===== src/rtl/arb_rr4.sv =====
// rtl/arb_rr4.sv - four-requester round-robin arbiter with bounded grant hold time
module arb_rr4 #(
    parameter int MAX_HOLD = 8
) (
    input  logic       clk,
    input  logic       rst,
    input  logic [3:0] req,
    output logic [3:0] gnt,
    output logic [1:0] gnt_idx,
    output logic       busy,
    output logic       timeout
);

    typedef enum logic {IDLE, GRANT} state_t;

    localparam logic [7:0] HOLD_MAX  = 8'(MAX_HOLD);
    localparam logic [7:0] HOLD_LAST = 8'(MAX_HOLD - 1);

    state_t     state;
    state_t     state_nxt;
    logic [1:0] ptr;
    logic [1:0] ptr_nxt;
    logic [1:0] idx_nxt;
    logic [1:0] winner;
    logic [7:0] hold_cnt;
    logic [7:0] hold_nxt;
    logic       timeout_nxt;
    logic       released;
    logic       expire;

    // Scan from the farthest offset down so the nearest requester to ptr wins.
    always_comb begin
        winner = ptr;
        for (int k = 3; k >= 0; k--) begin
            if (req[ptr + 2'(k)]) begin
                winner = ptr + 2'(k);
            end
        end
    end

    // hold_cnt counts completed grant cycles before the current one.
    assign released = !req[gnt_idx];
    assign expire   = (hold_cnt >= HOLD_LAST);

    always_ff @(posedge clk) begin
        if (rst) begin
            state <= IDLE;
        end else begin
            state <= state_nxt;
        end
    end

    always_comb begin
        state_nxt = state;
        case (state)
            IDLE:    if (req != 4'b0000) state_nxt = GRANT;
            GRANT:   if (released || expire) state_nxt = IDLE;
            default: state_nxt = IDLE;
        endcase
    end

    always_comb begin
        idx_nxt     = gnt_idx;
        ptr_nxt     = ptr;
        hold_nxt    = hold_cnt;
        timeout_nxt = 1'b0;
        case (state)
            IDLE: begin
                if (req != 4'b0000) begin
                    idx_nxt  = winner;
                    hold_nxt = 8'd0;
                end
            end
            GRANT: begin
                if (released) begin
                    ptr_nxt = gnt_idx + 2'd1;
                end else if (expire) begin
                    ptr_nxt     = gnt_idx + 2'd1;
                    timeout_nxt = 1'b1;
                end else if (hold_cnt != HOLD_MAX) begin
                    hold_nxt = hold_cnt + 8'd1;
                end
            end
            default: ;
        endcase
    end

    always_ff @(posedge clk) begin
        if (rst) begin
            gnt_idx  <= 2'b00;
            ptr      <= 2'b00;
            hold_cnt <= 8'd0;
            timeout  <= 1'b0;
        end else begin
            gnt_idx  <= idx_nxt;
            ptr      <= ptr_nxt;
            hold_cnt <= hold_nxt;
            timeout  <= timeout_nxt;
        end
    end

    assign busy = (state == GRANT);
    assign gnt  = busy ? (4'b0001 << gnt_idx) : 4'b0000;

endmodule


===== config.mk =====
export PLATFORM = asap7
export DESIGN_NAME = arb_rr4
export DESIGN_NICKNAME = d
export VERILOG_FILES = /design/src/rtl/arb_rr4.sv
export SDC_FILE = /design/constraint.sdc
export NUM_CORES = 1
export LEC_CHECK = 0
export ABC_CLOCK_PERIOD_IN_PS = 1038
export BUFFER_PORTS_ARGS = -buffer_cell BUFx2_ASAP7_75t_R
export CAP_MARGIN = 20
export CORE_MARGIN = 1
export CORE_UTILIZATION = 50
export CORNER = WC
export CTS_CLUSTER_DIAMETER = 30
export DETAILED_ROUTE_END_ITERATION = 8
export MAX_ROUTING_LAYER = M5
export PLACE_DENSITY = 0.78
export SLEW_MARGIN = 20
export SYNTH_ARGS = -nofsm -noshare
export SYNTH_HDL_FRONTEND = slang
export SYNTH_SLANG_ARGS = --single-unit

===== constraint.sdc =====
# times in ps, capacitances in fF
create_clock -name clk -period 1038 [get_ports clk]
set_input_delay 51.9 -clock clk [delete_from_list [all_inputs] [get_ports clk]]
set_output_delay 51.9 -clock clk [all_outputs]
set_load 0.5 [all_outputs]

==> results list, run 1 <==
- Run status: finished, final reports clean
- The number of max-slew violations in the final report was 0.
- Wire per inst: 1.44 um
- The sequential cells in the finished layout cover a total of 4.08 um^2.
- Min-delay worst type: in2reg
* Maximum fanout encountered on the critical timing path: 12
* Number of instances resized during post-cts repair: 0
* Number of DRC markers after the initial detailed-route iteration: 11
- Summing the sequential cell areas from Yosys gives 37.2% of the chip area.
- Synth Register Bits: 14
* Pre-antenna DRT Iters: 2
- At the pin with the least slew margin, the transition time is 139 ps.
- Ys async rst share: 0%
- In this run the number of H-tree levels came out at 1.
- Worst R2R Path Depth: 5
* Ys Warns: 1
- Hold EP: ptr[0]
* Master cell of the clock root buffer: BUFx2
- Number of nets produced by synthesis: 93
- Register clock-pin slew on the reported worst setup and hold paths: 43 ps
- WHS Path Cells: 2
* Pin count of the biggest net entering global routing: 13
- In the final timing run, aggregate negative setup slack is 0 ps.
* Total Routing Usage GR: 7.87%
- The worst-case IR drop observed on VDD is 0.000825 V.
- Synth Instances: 87
* Leading cell type by number of instances after synthesis: DFFHQNx1
- Clock insertion delay at the later pin of the skew report: 65 ps
* Vias in the first global route: 782
- Num ports: 14
* Fill cells: 121
- Synth top area share: 37.2%
* Per-cell via count in the routed design: 5.97
- The HPWL after detailed placement is 145 um.
- Number of I/O port buffers: 13
* Area Growth Syn to Fin: 15.4%
- Number of setup buffers added after CTS: 0
- Number of placed cells counting well taps: 128
- Hold repair after CTS inserted 0 buffers.
- Setup repair after global routing left no endpoint under its margin.
- Area of the multi-input gates: 5.66 um^2
* Final-layout worst hold slack: 20.9 ps
- The startpoint identified for the worst hold timing path is rst.
- Element type at the critical path start: flip-flop
* Area enclosed by the die boundary: 44.6 um^2
* Gp weighted congestion: 0.514
* Largest cells by area after synthesis: DFFHQNx1 (37%), OA211x2 (5.3%), INVx1 (5.2%)
- The worst register-to-register path ends at hold_cnt[2].
* Startpoint of the most critical register-to-register path: gnt_idx[0]
* Final nets: 105
- Max Root-Sink Buffers: 2
- Relative slew slack: 56.6%
- Based on the critical path, the design can be clocked at up to 2.46 GHz.
- Most used DFF post-synth: DFFHQNx1
- For the worst setup path, the data arrival time is 355 ps.
* Clock skew after layout: 6.45 ps
- At the worst endpoint, the required time is 986 ps.
- Clock tree from TritonCTS: done
- For the finished layout, the period the worst path requires is 406 ps.
- The initialized floorplan defines 17 standard-cell rows.
- Final Hold Viols: 0
* Overall die width: 6.68 um
- Element type at the critical path end: primary output
* N_diodes: 0
- CP Class: reg2out
* Die H: 6.68 um
- Share of post-route cells with drive strength above 1: 31.6%
* Setup violators final: 0
- Non-filler cells in the finished layout: 132
- The routed design has 190 um of wire.
- In the finished design, the share of the clock period the worst path needs comes to 39.2%.
* Wire length of the first global-routing pass: 331 um
- PwrDens: 2350 nW/um^2
* Remaining number of nets flagged by the antenna check after routing: 0
* Overflow after GRT: 0
- Initial core utilization: 51.4%
* Sink count of the clock tree: 14
- Number of buffers created by CTS: 3
* Synth Area per Inst: 0.126 um^2
- Combined area of all synthesized cells: 11.0 um^2
- The routed layout has 788 vias.
- For flop-to-flop paths, the worst setup slack is 632 ps.
- Cell types with the highest counts after synthesis: DFFHQNx1 (14), INVx1 (13), AO21x1 (6), NAND2x1 (6), OR3x1 (6)
- The netlist uses 27 different library cells.
- The largest total area in the synthesized netlist belongs to DFFHQNx1.
- Core footprint: 21.3 um^2
- Leakage: 135 nW
* Number of DRC violations after detailed routing: 0
* Max-cap viol count: 0
## layer usage
metal | share of wire (%) | wire [um] | global-route usage, % | vias up
M7 | 0 | 0 | - | -
M6 | 0 | 0 | - | 0
M5 | 5.3 | 10 | 3.58 | 0
M4 | 6.3 | 12 | 2.04 | 12
M3 | 45 | 86 | 11.1 | 37
M2 | 43 | 81 | 13.0 | 416
M1 | - | - | - | 323
## power breakdown
group	leakage, nW	switching [mW]	internal (mW)
logic	93.8	0.00336	0.00360
registers	36.7	0.00126	0.0135
clock network	4.71	0.00421	0.00367
total	135	0.00883	0.0208
## registers in the layout (all words and copies together), names as in the netlist
| signal | count |
|---|---|
| busy | 1 |
| hold_cnt | 8 |
| ptr | 2 |
| timeout | 1 |
| gnt_idx | 2 |
## worst max-delay path by stage
stage               start          end  slack, ps  cells after the start
6_report             busy       gnt[2]        632                      3
3_3_place_gp   gnt_idx[0]  hold_cnt[2]        651                      5
4_1_cts              busy       gnt[2]        632                      3
5_1_grt              busy       gnt[2]        612                      3
3_5_place_dp   gnt_idx[0]  hold_cnt[2]        643                      5
2_1_floorplan  gnt_idx[1]       ptr[1]        660                      6
## cell usage in the layout, fill, tap and decap left out
master	count
AND4x1	1
INVx3	1
BUFx2	16
NOR2x1	5
XOR2x2	1
AND3x1	2
AO21x1	6
OA21x2	1
NAND2x1	6
BUFx4f	1
OR2x2	1
AND5x1	1
DFFHQNx1	14
OAI21x1	2
AO22x1	3
AO31x2	1
OA211x2	5
AO32x1	1
OR3x1	6
AOI21x1	1
AND2x2	2
OR4x1	4
AOI221x1	1
OR3x2	1
AO222x2	1
NOR3x1	1
INVx1	13
## worst max-delay path, cell delays in order, from the launching register on
cell and delay [ps]:
DFFHQNx1 135, INVx1 77, AND3x1 51, BUFx2 27
## layout make-up
cell class / count / area share (%)
multi-input cells: 53 / 44.7
repair buffers: 13 / 7.49
inverters: 14 / 5.07
clock buffers: 4 / 2.65
well taps: 34 / 7.83
flip-flops and latches: 14 / 32.3
## logic make-up after synthesis
group           count (synthesis)  synth area share (%)
compound gates                 22                  24.5
simple gates                   30                  25.7
flops                          14                  37.2
buf+inv                        20                  11.2
xor+xnor                        1                  1.46
## stage by stage
step / total power [mW] / worst slack (ps) / utilization (%) / instance area, um^2
floorplan: 0.0215 / 660 / - / 11.0
global placement: 0.0223 / 651 / 57.8 / 12.3
detailed placement: 0.0223 / 643 / 57.8 / 12.3
CTS: 0.0298 / 632 / 59.4 / 12.7
global route: 0.0307 / 612 / 59.4 / 12.7
finish: 0.0297 / 632 / 59.4 / 12.7
No activity file was read; power rests on OpenSTA's default activity.
==> run 2, diff against run 1 <==
ABC_CLOCK_PERIOD_IN_PS = 420   (was 1038)
clock period = 420 ps   (was 1038 ps; I/O delays follow)
==> run 2 against run 1 <==
  * Cell count increased by 2.3%
  * Hold slack got worse by 9.4 ps
  * Sequential power increased by 140%
  * Die area unchanged
  * Sequential share of layout area decreased by 0.55 points
  * Setup slack got worse by 600 ps
  * Clock skew decreased by 0.58 ps
  * Core utilization increased by 1.0 points
  * Critical path depth increased by 2
  * Critical path type is now reg2reg
  * Largest power group unchanged
==> results list, run 2 (synthesized netlist as in run 1, its figures left out) <==
- The path depth of the worst reg2reg path was 5 (unchanged).
- The TritonCTS sink count was 14 (unchanged).
- The worst slew slack as a fraction of its limit came to 70.1% (was 56.6%).
- Final Hold Viols: 0 (unchanged)
* Number of DRC violations after detailed routing: 0 (unchanged)
- For this run, the top clock speed supported by timing is 2.55 GHz.
- Most frequent standard cell in the layout excluding fill and tap cells: BUFx2 (unchanged)
* Worst hold path startpoint: rst (unchanged)
- N_diodes: 0 (unchanged)
* Gp weighted congestion: 0.528 (was 0.514)
* Maximum fanout encountered on the critical timing path: 7 (was 12)
- Per-cell via count in the routed design: 6.02 (was 5.97)
- Non-filler cells in the finished layout: 135 (was 132)
- The setup skew after layout is 5.86 ps (was 6.45 ps).
- The signal arrival time at the worst endpoint was 432 ps (was 355 ps).
* Remaining number of nets flagged by the antenna check after routing: 0 (unchanged)
* Clock insertion delay at the later pin of the skew report: 63 ps (was 65 ps)
- The critical path capture point type was a flip-flop (was primary output).
* Wire length of the first global-routing pass: 308 um (was 331 um)
- Post-detail-place hpwl: 147 um (was 145 um)
* Max IR drop VDD: 0.00161 V (was 0.000825 V)
- Top reg by flops: hold_cnt (unchanged)
- The die height came to 6.68 um (unchanged).
* Area Growth Syn to Fin: 17.4% (was 15.4%)
* H-tree levels: 1 (unchanged)
- The number of hold buffers added after cts was 1 (was 0).
- The worst flop-to-flop path startpoint is gnt_idx[1] (was gnt_idx[0]).
- Setup violators final: 0 (unchanged)
* Run status: finished, final reports clean (unchanged)
- The critical path required time is 460 ps (was 986 ps).
- The static power due to leakage was 138 nW (was 135 nW).
- The area of the core region is 21.3 um^2 (unchanged).
* Floorplan row count: 17 (unchanged)
* Number of placed cells counting well taps: 130 (was 128)
- Pin count of the biggest net entering global routing: 9 (was 13)
- Master cell of the clock root buffer: BUFx2 (unchanged)
- Final period utilization: 93.2%
- Total negative setup slack: 0 ps (unchanged)
* Element type at the critical path start: flip-flop (unchanged)
- Registers with the most flip-flops: hold_cnt (8), gnt_idx (2), ptr (2) (unchanged).
- The net total in the final layout is 108 (was 105).
- The number of buffers on the longest clock path is 2 (unchanged).
- Number of setup buffers added after CTS: 0 (unchanged)
- The TritonCTS clock tree is done (unchanged).
- Wire per inst: 1.38 um (was 1.44 um)
- PwrDens: 5720 nW/um^2 (was 2350 nW/um^2)
- Share of post-route cells with drive strength above 1: 33.7% (was 31.6%)
- Number of DRC markers after the initial detailed-route iteration: 13 (was 11)
- Worst-Margin Slew: 95.7 ps (was 139 ps)
* Number of buffers created by CTS: 3 (unchanged)
- WHS Path Cells: 3 (was 2)
* Endpoint of the worst register-to-register path: hold_cnt[2] (unchanged)
* Register clock-pin slew on the reported worst setup and hold paths: 42 ps (was 43 ps)
- The slack of the worst reg-to-reg path came to 29 ps (was 632 ps).
* Setup repair after global routing missed its margin: false (unchanged)
- Max-cap viol count: 0 (unchanged)
- The floorplan die area was 44.6 um^2 (unchanged).
- Num ports: 14 (unchanged)
- The via count was 813 (was 788).
* Number of instances resized during post-cts repair: 0 (unchanged)
- Overall die width: 6.68 um (unchanged)
* Min-delay worst type: in2reg (unchanged)
- Fill cells: 116 (was 121)
- Number of I/O port buffers: 13 (unchanged)
- Post-route minimum period: 391 ps
- The total wire length after detailed routing is 186 um (was 190 um).
- The starting density of the core is 51.4% (unchanged).
- Most frequent cells in the layout: BUFx2 (19), DFFHQNx1 (14), INVx1 (13) (was BUFx2 (16), DFFHQNx1 (14), INVx1 (13)).
* Total count of max-transition violations in the final report: 0 (unchanged)
* Total Routing Usage GR: 7.23% (was 7.87%)
- The flip-flop count of the largest register, all copies and words added came to 8 (unchanged).
- The number of iterations in the first detailed-routing pass came to 2 (unchanged).
* Vias in the first global route: 755 (was 782)
- Hold EP: busy (was ptr[0])
* CP Class: reg2reg (was reg2out)
- The overall overflow remaining after global route is 0 (unchanged).
==> run 2: changes by cell type in the layout (fill, tap and decap cells not counted) <==
cell,delta
BUFx2,+3
==> run 2: layout make-up <==
cell class	count	area, um^2	area share (%)
repair buffers	16	1.17	9.06
well taps	34	0.991	7.70
multi-input cells	53	5.66	43.9
inverters	14	0.642	4.98
flip-flops and latches	14	4.08	31.7
clock buffers	4	0.335	2.60
==> run 2: metal layers <==
metal	vias up	wire length [um]	global-route usage, %
M1	329	-	-
M4	13	17	1.94
M7	-	0	-
M3	46	90	11.0
M2	425	70	11.5
M6	0	0	-
M5	0	8	2.69
==> run 2: worst max-delay path by stage <==
stage,startpoint,endpoint
after floorplan,gnt_idx[1],ptr[1]
after detailed placement,gnt_idx[1],hold_cnt[2]
after global placement,gnt_idx[1],hold_cnt[2]
after global routing,gnt_idx[1],hold_cnt[2]
final,gnt_idx[1],hold_cnt[2]
after CTS,gnt_idx[1],hold_cnt[2]
==> run 2: power breakdown <==
| part | total (mW) | internal [mW] | leakage, nW | switching (mW) |
|---|---|---|---|---|
| logic | 0.0185 | 0.00936 | 96.7 | 0.00906 |
| registers | 0.0359 | 0.0333 | 36.7 | 0.00247 |
| clock network | 0.0192 | 0.00908 | 4.71 | 0.0102 |
| total | 0.0736 | 0.0518 | 138 | 0.0217 |
==> run 2: metrics by stage <==
stage	hold slack (ps)	worst slack [ps]	instance area (um^2)	utilization, %	power [mW]
after global routing	11.6	20.3	12.9	60.4	0.0756
after CTS	11.4	30.3	12.9	60.4	0.0738
after detailed placement	64.3	38.3	12.5	58.5	0.0554
final	11.5	28.6	12.9	60.4	0.0736
after global placement	62.3	47.0	12.5	58.5	0.0552
after floorplan	55.8	42.3	11.0	-	0.0530
==> run 2: critical path, stage by stage (launching register included) <==
cell and delay, ps:
DFFHQNx1 118, INVx3 25, OA211x2 69, OR3x2 71
OR4x1 65, AOI21x1 19
==> run 3, diff against run 2 <==
--- a/config.mk
+++ b/config.mk
@@ -9,3 +9,2 @@
 export BUFFER_PORTS_ARGS = -buffer_cell BUFx2_ASAP7_75t_R
-export CAP_MARGIN = 20
 export CORE_MARGIN = 1
@@ -17,2 +16,3 @@
 export PLACE_DENSITY = 0.78
+export SETUP_SLACK_MARGIN = 30.0
 export SLEW_MARGIN = 20
--- a/constraint.sdc
+++ b/constraint.sdc
@@ -4,2 +4,2 @@
 set_output_delay 21 -clock clk [all_outputs]
-set_load 0.5 [all_outputs]
+set_load 2 [all_outputs]
==> run 3 against run 2 <==
  * Non-clock buffer count increased by 3
  * Register-to-register slack better by 8 ps
  * Sequential share of layout area shrank 0.53 points
  * Fmax increased by 2.0%
  * Power increased by 2.5%
  * Setup slack gained 7.8 ps
  * Critical path type unchanged
  * Largest power group unchanged
==> results list, run 3 (synthesized netlist as in run 1, its figures left out) <==
- Run status: finished, final reports clean (unchanged)
* P_int: 0.0524 mW (was 0.0518 mW)
- Total negative setup slack: 0 ps (unchanged)
- Area of placed instances: 12.5 um^2 (unchanged)
- The count of boundary I/O pins was 14 (unchanged).
* Area enclosed by the die boundary: 44.6 um^2 (unchanged)
* Wire length of the first global-routing pass: 308 um (unchanged)
* Design Area, Final: 13.1 um^2 (was 12.9 um^2)
- The via count was 833 (was 813).
* Overall die width: 6.68 um (unchanged)
- The share of power burned in combinational logic was 26.8% (was 25.2%).
- Flip-flop count of the largest register, all copies and words added: 8 (unchanged)
- The ratio of final minimum period to clock period was 91.3% (was 93.2%).
- The area of the core region came to 21.3 um^2 (unchanged).
* Pre-antenna DRT Iters: 4 (was 2)
* Number of DRC markers after the initial detailed-route iteration: 4 (was 13)
- The signal arrival time at the worst endpoint was 425 ps (was 432 ps).
- Sequential cell fraction of total power: 47.4% (was 48.7%)
- The critical path required time came to 461 ps (was 460 ps).
- Pin count of the biggest net entering global routing: 9 (unchanged)
* Most frequent cells in the layout: BUFx2 (22), DFFHQNx1 (14), INVx1 (13) (was BUFx2 (19), DFFHQNx1 (14), INVx1 (13))
* Clock Power Share: 25.8% (was 26.1%)
- Startpoint of the most critical register-to-register path: gnt_idx[1] (unchanged)
- The clock network latency to the later pin of the worst-skew pair is 64 ps (was 63 ps).
- The switching power as a share of total power came to 30.4% (was 29.5%).
* Final nets: 111 (was 108)
- Share of post-route cells with drive strength above 1: 35.6% (was 33.7%)
- Max Root-Sink Buffers: 2 (unchanged)
* Element type at the critical path start: flip-flop (unchanged)
- Floorplan row count: 17 (unchanged)
- The startpoint of the lowest-slack hold path is rst (unchanged).
- Area Growth Syn to Fin: 19.4% (was 17.4%)
- Hold EP: busy (unchanged)
- Setup repair after global routing missed its margin: false (unchanged).
* Clock skew after layout: 5.68 ps (was 5.86 ps)
* Leakage: 143 nW (was 138 nW)
- Vias in the first global route: 755 (unchanged)
* Fin util: 61.4% (was 60.4%)
- Cell-by-cell trace of the critical path: INVx3 > OA211x2 > OR3x2 > OR4x1 > AOI21x1 (unchanged)
- Most frequent standard cell in the layout excluding fill and tap cells: BUFx2 (unchanged)
- Number of I/O port buffers: 13 (unchanged)
* PwrDens: 5760 nW/um^2 (was 5720 nW/um^2)
* Overall power after layout: 0.0755 mW (was 0.0736 mW)
* Overflow after GRT: 0 (unchanged)
- Switching pwr: 0.0229 mW (was 0.0217 mW)
- The worst supply voltage drop on vdd came to 0.00165 V (was 0.00161 V).
- CP Class: reg2reg (unchanged)
* Max-cap viol count: 0 (unchanged)
* Wire per inst: 1.38 um (about the same)
- Fill cells: 115 (was 116)
* Maximum fanout encountered on the critical timing path: 7 (unchanged)
* Relative slew slack: 70.2% (was 70.1%)
* H-tree levels: 1 (unchanged)
- Number of DRC violations after detailed routing: 0 (unchanged)
- Routed Wire Length: 190 um (was 186 um)
* Final Hold Viols: 0 (unchanged)
- The total setup violations reported at the end of the flow is 0 (unchanged).
- The register bank with the most flops is hold_cnt (unchanged).
* WHS Path Cells: 3 (unchanged)
- Worst R2R Path Depth: 5 (unchanged)
- Remaining number of nets flagged by the antenna check after routing: 0 (unchanged)
- The TritonCTS clock tree is done (unchanged).
* Element type at the critical path end: flip-flop (unchanged)
* Endpoint of the worst register-to-register path: hold_cnt[2] (unchanged)
- The master of the slowest instance on the critical path is DFFHQNx1 (unchanged).
* N_diodes: 0 (unchanged)
- Total count of max-transition violations in the final report: 0 (unchanged)
* Min-delay worst type: in2reg (unchanged)
- The maximum operating frequency is 2.61 GHz (was 2.55 GHz).
* Register clock-pin slew on the reported worst setup and hold paths: 42 ps (about the same)
- Worst-Margin Slew: 95.4 ps (was 95.7 ps)
* Setup slack on the worst flop-to-flop path: 36 ps (was 29 ps)
- The number of buffers created by CTS is 3 (unchanged).
- The die height is 6.68 um (unchanged).
* Total Routing Usage GR: 7.23% (unchanged)
- Registers with the most flip-flops: hold_cnt (8), gnt_idx (2), ptr (2) (unchanged)
* Gp weighted congestion: 0.528 (unchanged)
* Master cell of the clock root buffer: BUFx2 (unchanged)
- The TritonCTS sink count is 14 (unchanged).
* Post-detail-place hpwl: 147 um (unchanged)
* Per-cell via count in the routed design: 6.04 (was 6.02)
- Post-route minimum period: 384 ps (was 391 ps)
* Initial core utilization: 51.4% (unchanged)
* Highest cell delay on the worst timing path: 116 ps (was 118 ps)
-- run 3: cell types whose count changed in the layout (fill, tap and decap cells not counted), sizes merged --
cell / delta
BUF: +3
-- run 3: through the flow --
step | setup slack [ps] | std cells | hold WS (ps)
after CTS | 30.3 | 135 | 11.4
after global routing | 29.6 | 138 | 11.6
after floorplan | 33.9 | 87 | 55.8
final | 36.4 | 138 | 10.5
after global placement | 47.0 | 130 | 62.3
after detailed placement | 38.3 | 130 | 64.3
-- run 3: how the worst max path moves through the flow --
| stage | endpoint | slack, ps | cells after the start | from |
|---|---|---|---|---|
| 3_5_place_dp | hold_cnt[2] | 38 | 5 | gnt_idx[1] |
| 2_1_floorplan | ptr[1] | 34 | 6 | gnt_idx[1] |
| 4_1_cts | hold_cnt[2] | 30 | 5 | gnt_idx[1] |
| 3_3_place_gp | hold_cnt[2] | 47 | 5 | gnt_idx[1] |
| 6_report | hold_cnt[2] | 36 | 5 | gnt_idx[1] |
| 5_1_grt | hold_cnt[2] | 30 | 5 | gnt_idx[1] |
-- run 3: worst max-delay path: cells and delay by family, from the launching register on --
kind / cells / cell delay (ps)
and+or+nand+nor: 2 / 137
AOI/OAI and AO/OA: 2 / 81
buffers and inverters: 1 / 24
DFF: 1 / 116
-- run 3: area by class of cell --
type / count / area [um^2] / area share, %
multi-input cells: 53 / 5.66 / 43.2
flip-flops and latches: 14 / 4.08 / 31.2
repair buffers: 19 / 1.39 / 10.6
well taps: 34 / 0.991 / 7.57
inverters: 14 / 0.642 / 4.90
clock buffers: 4 / 0.335 / 2.56
-- run 3: timing repair --
item / in CTS / in global routing
hold buffers: 1 / 0
resized for setup: 0 / 0
setup endpoints to repair: 0 / 2
setup buffers: 0 / 3
endpoints found under the hold margin: 2 / 0
-- run 3: metal layers --
metal  global-route usage [%]  part of all wire, %  wire (um)
M7                          -                    0          0
M6                          -                    0          0
M5                       2.69                  3.7          7
M4                       1.94                  7.9         15
M3                       11.0                   49         93
M2                       11.5                   38         73
-- run 3: power groups by stage --
stage          sequential (mW)  clock [mW]  combinational (mW)
2_1_floorplan           0.0362           0              0.0177
3_3_place_gp            0.0371           0              0.0190
3_5_place_dp            0.0371           0              0.0192
4_1_cts                 0.0359      0.0194              0.0194
5_1_grt                 0.0360      0.0201              0.0211
6_report                0.0358      0.0194              0.0202
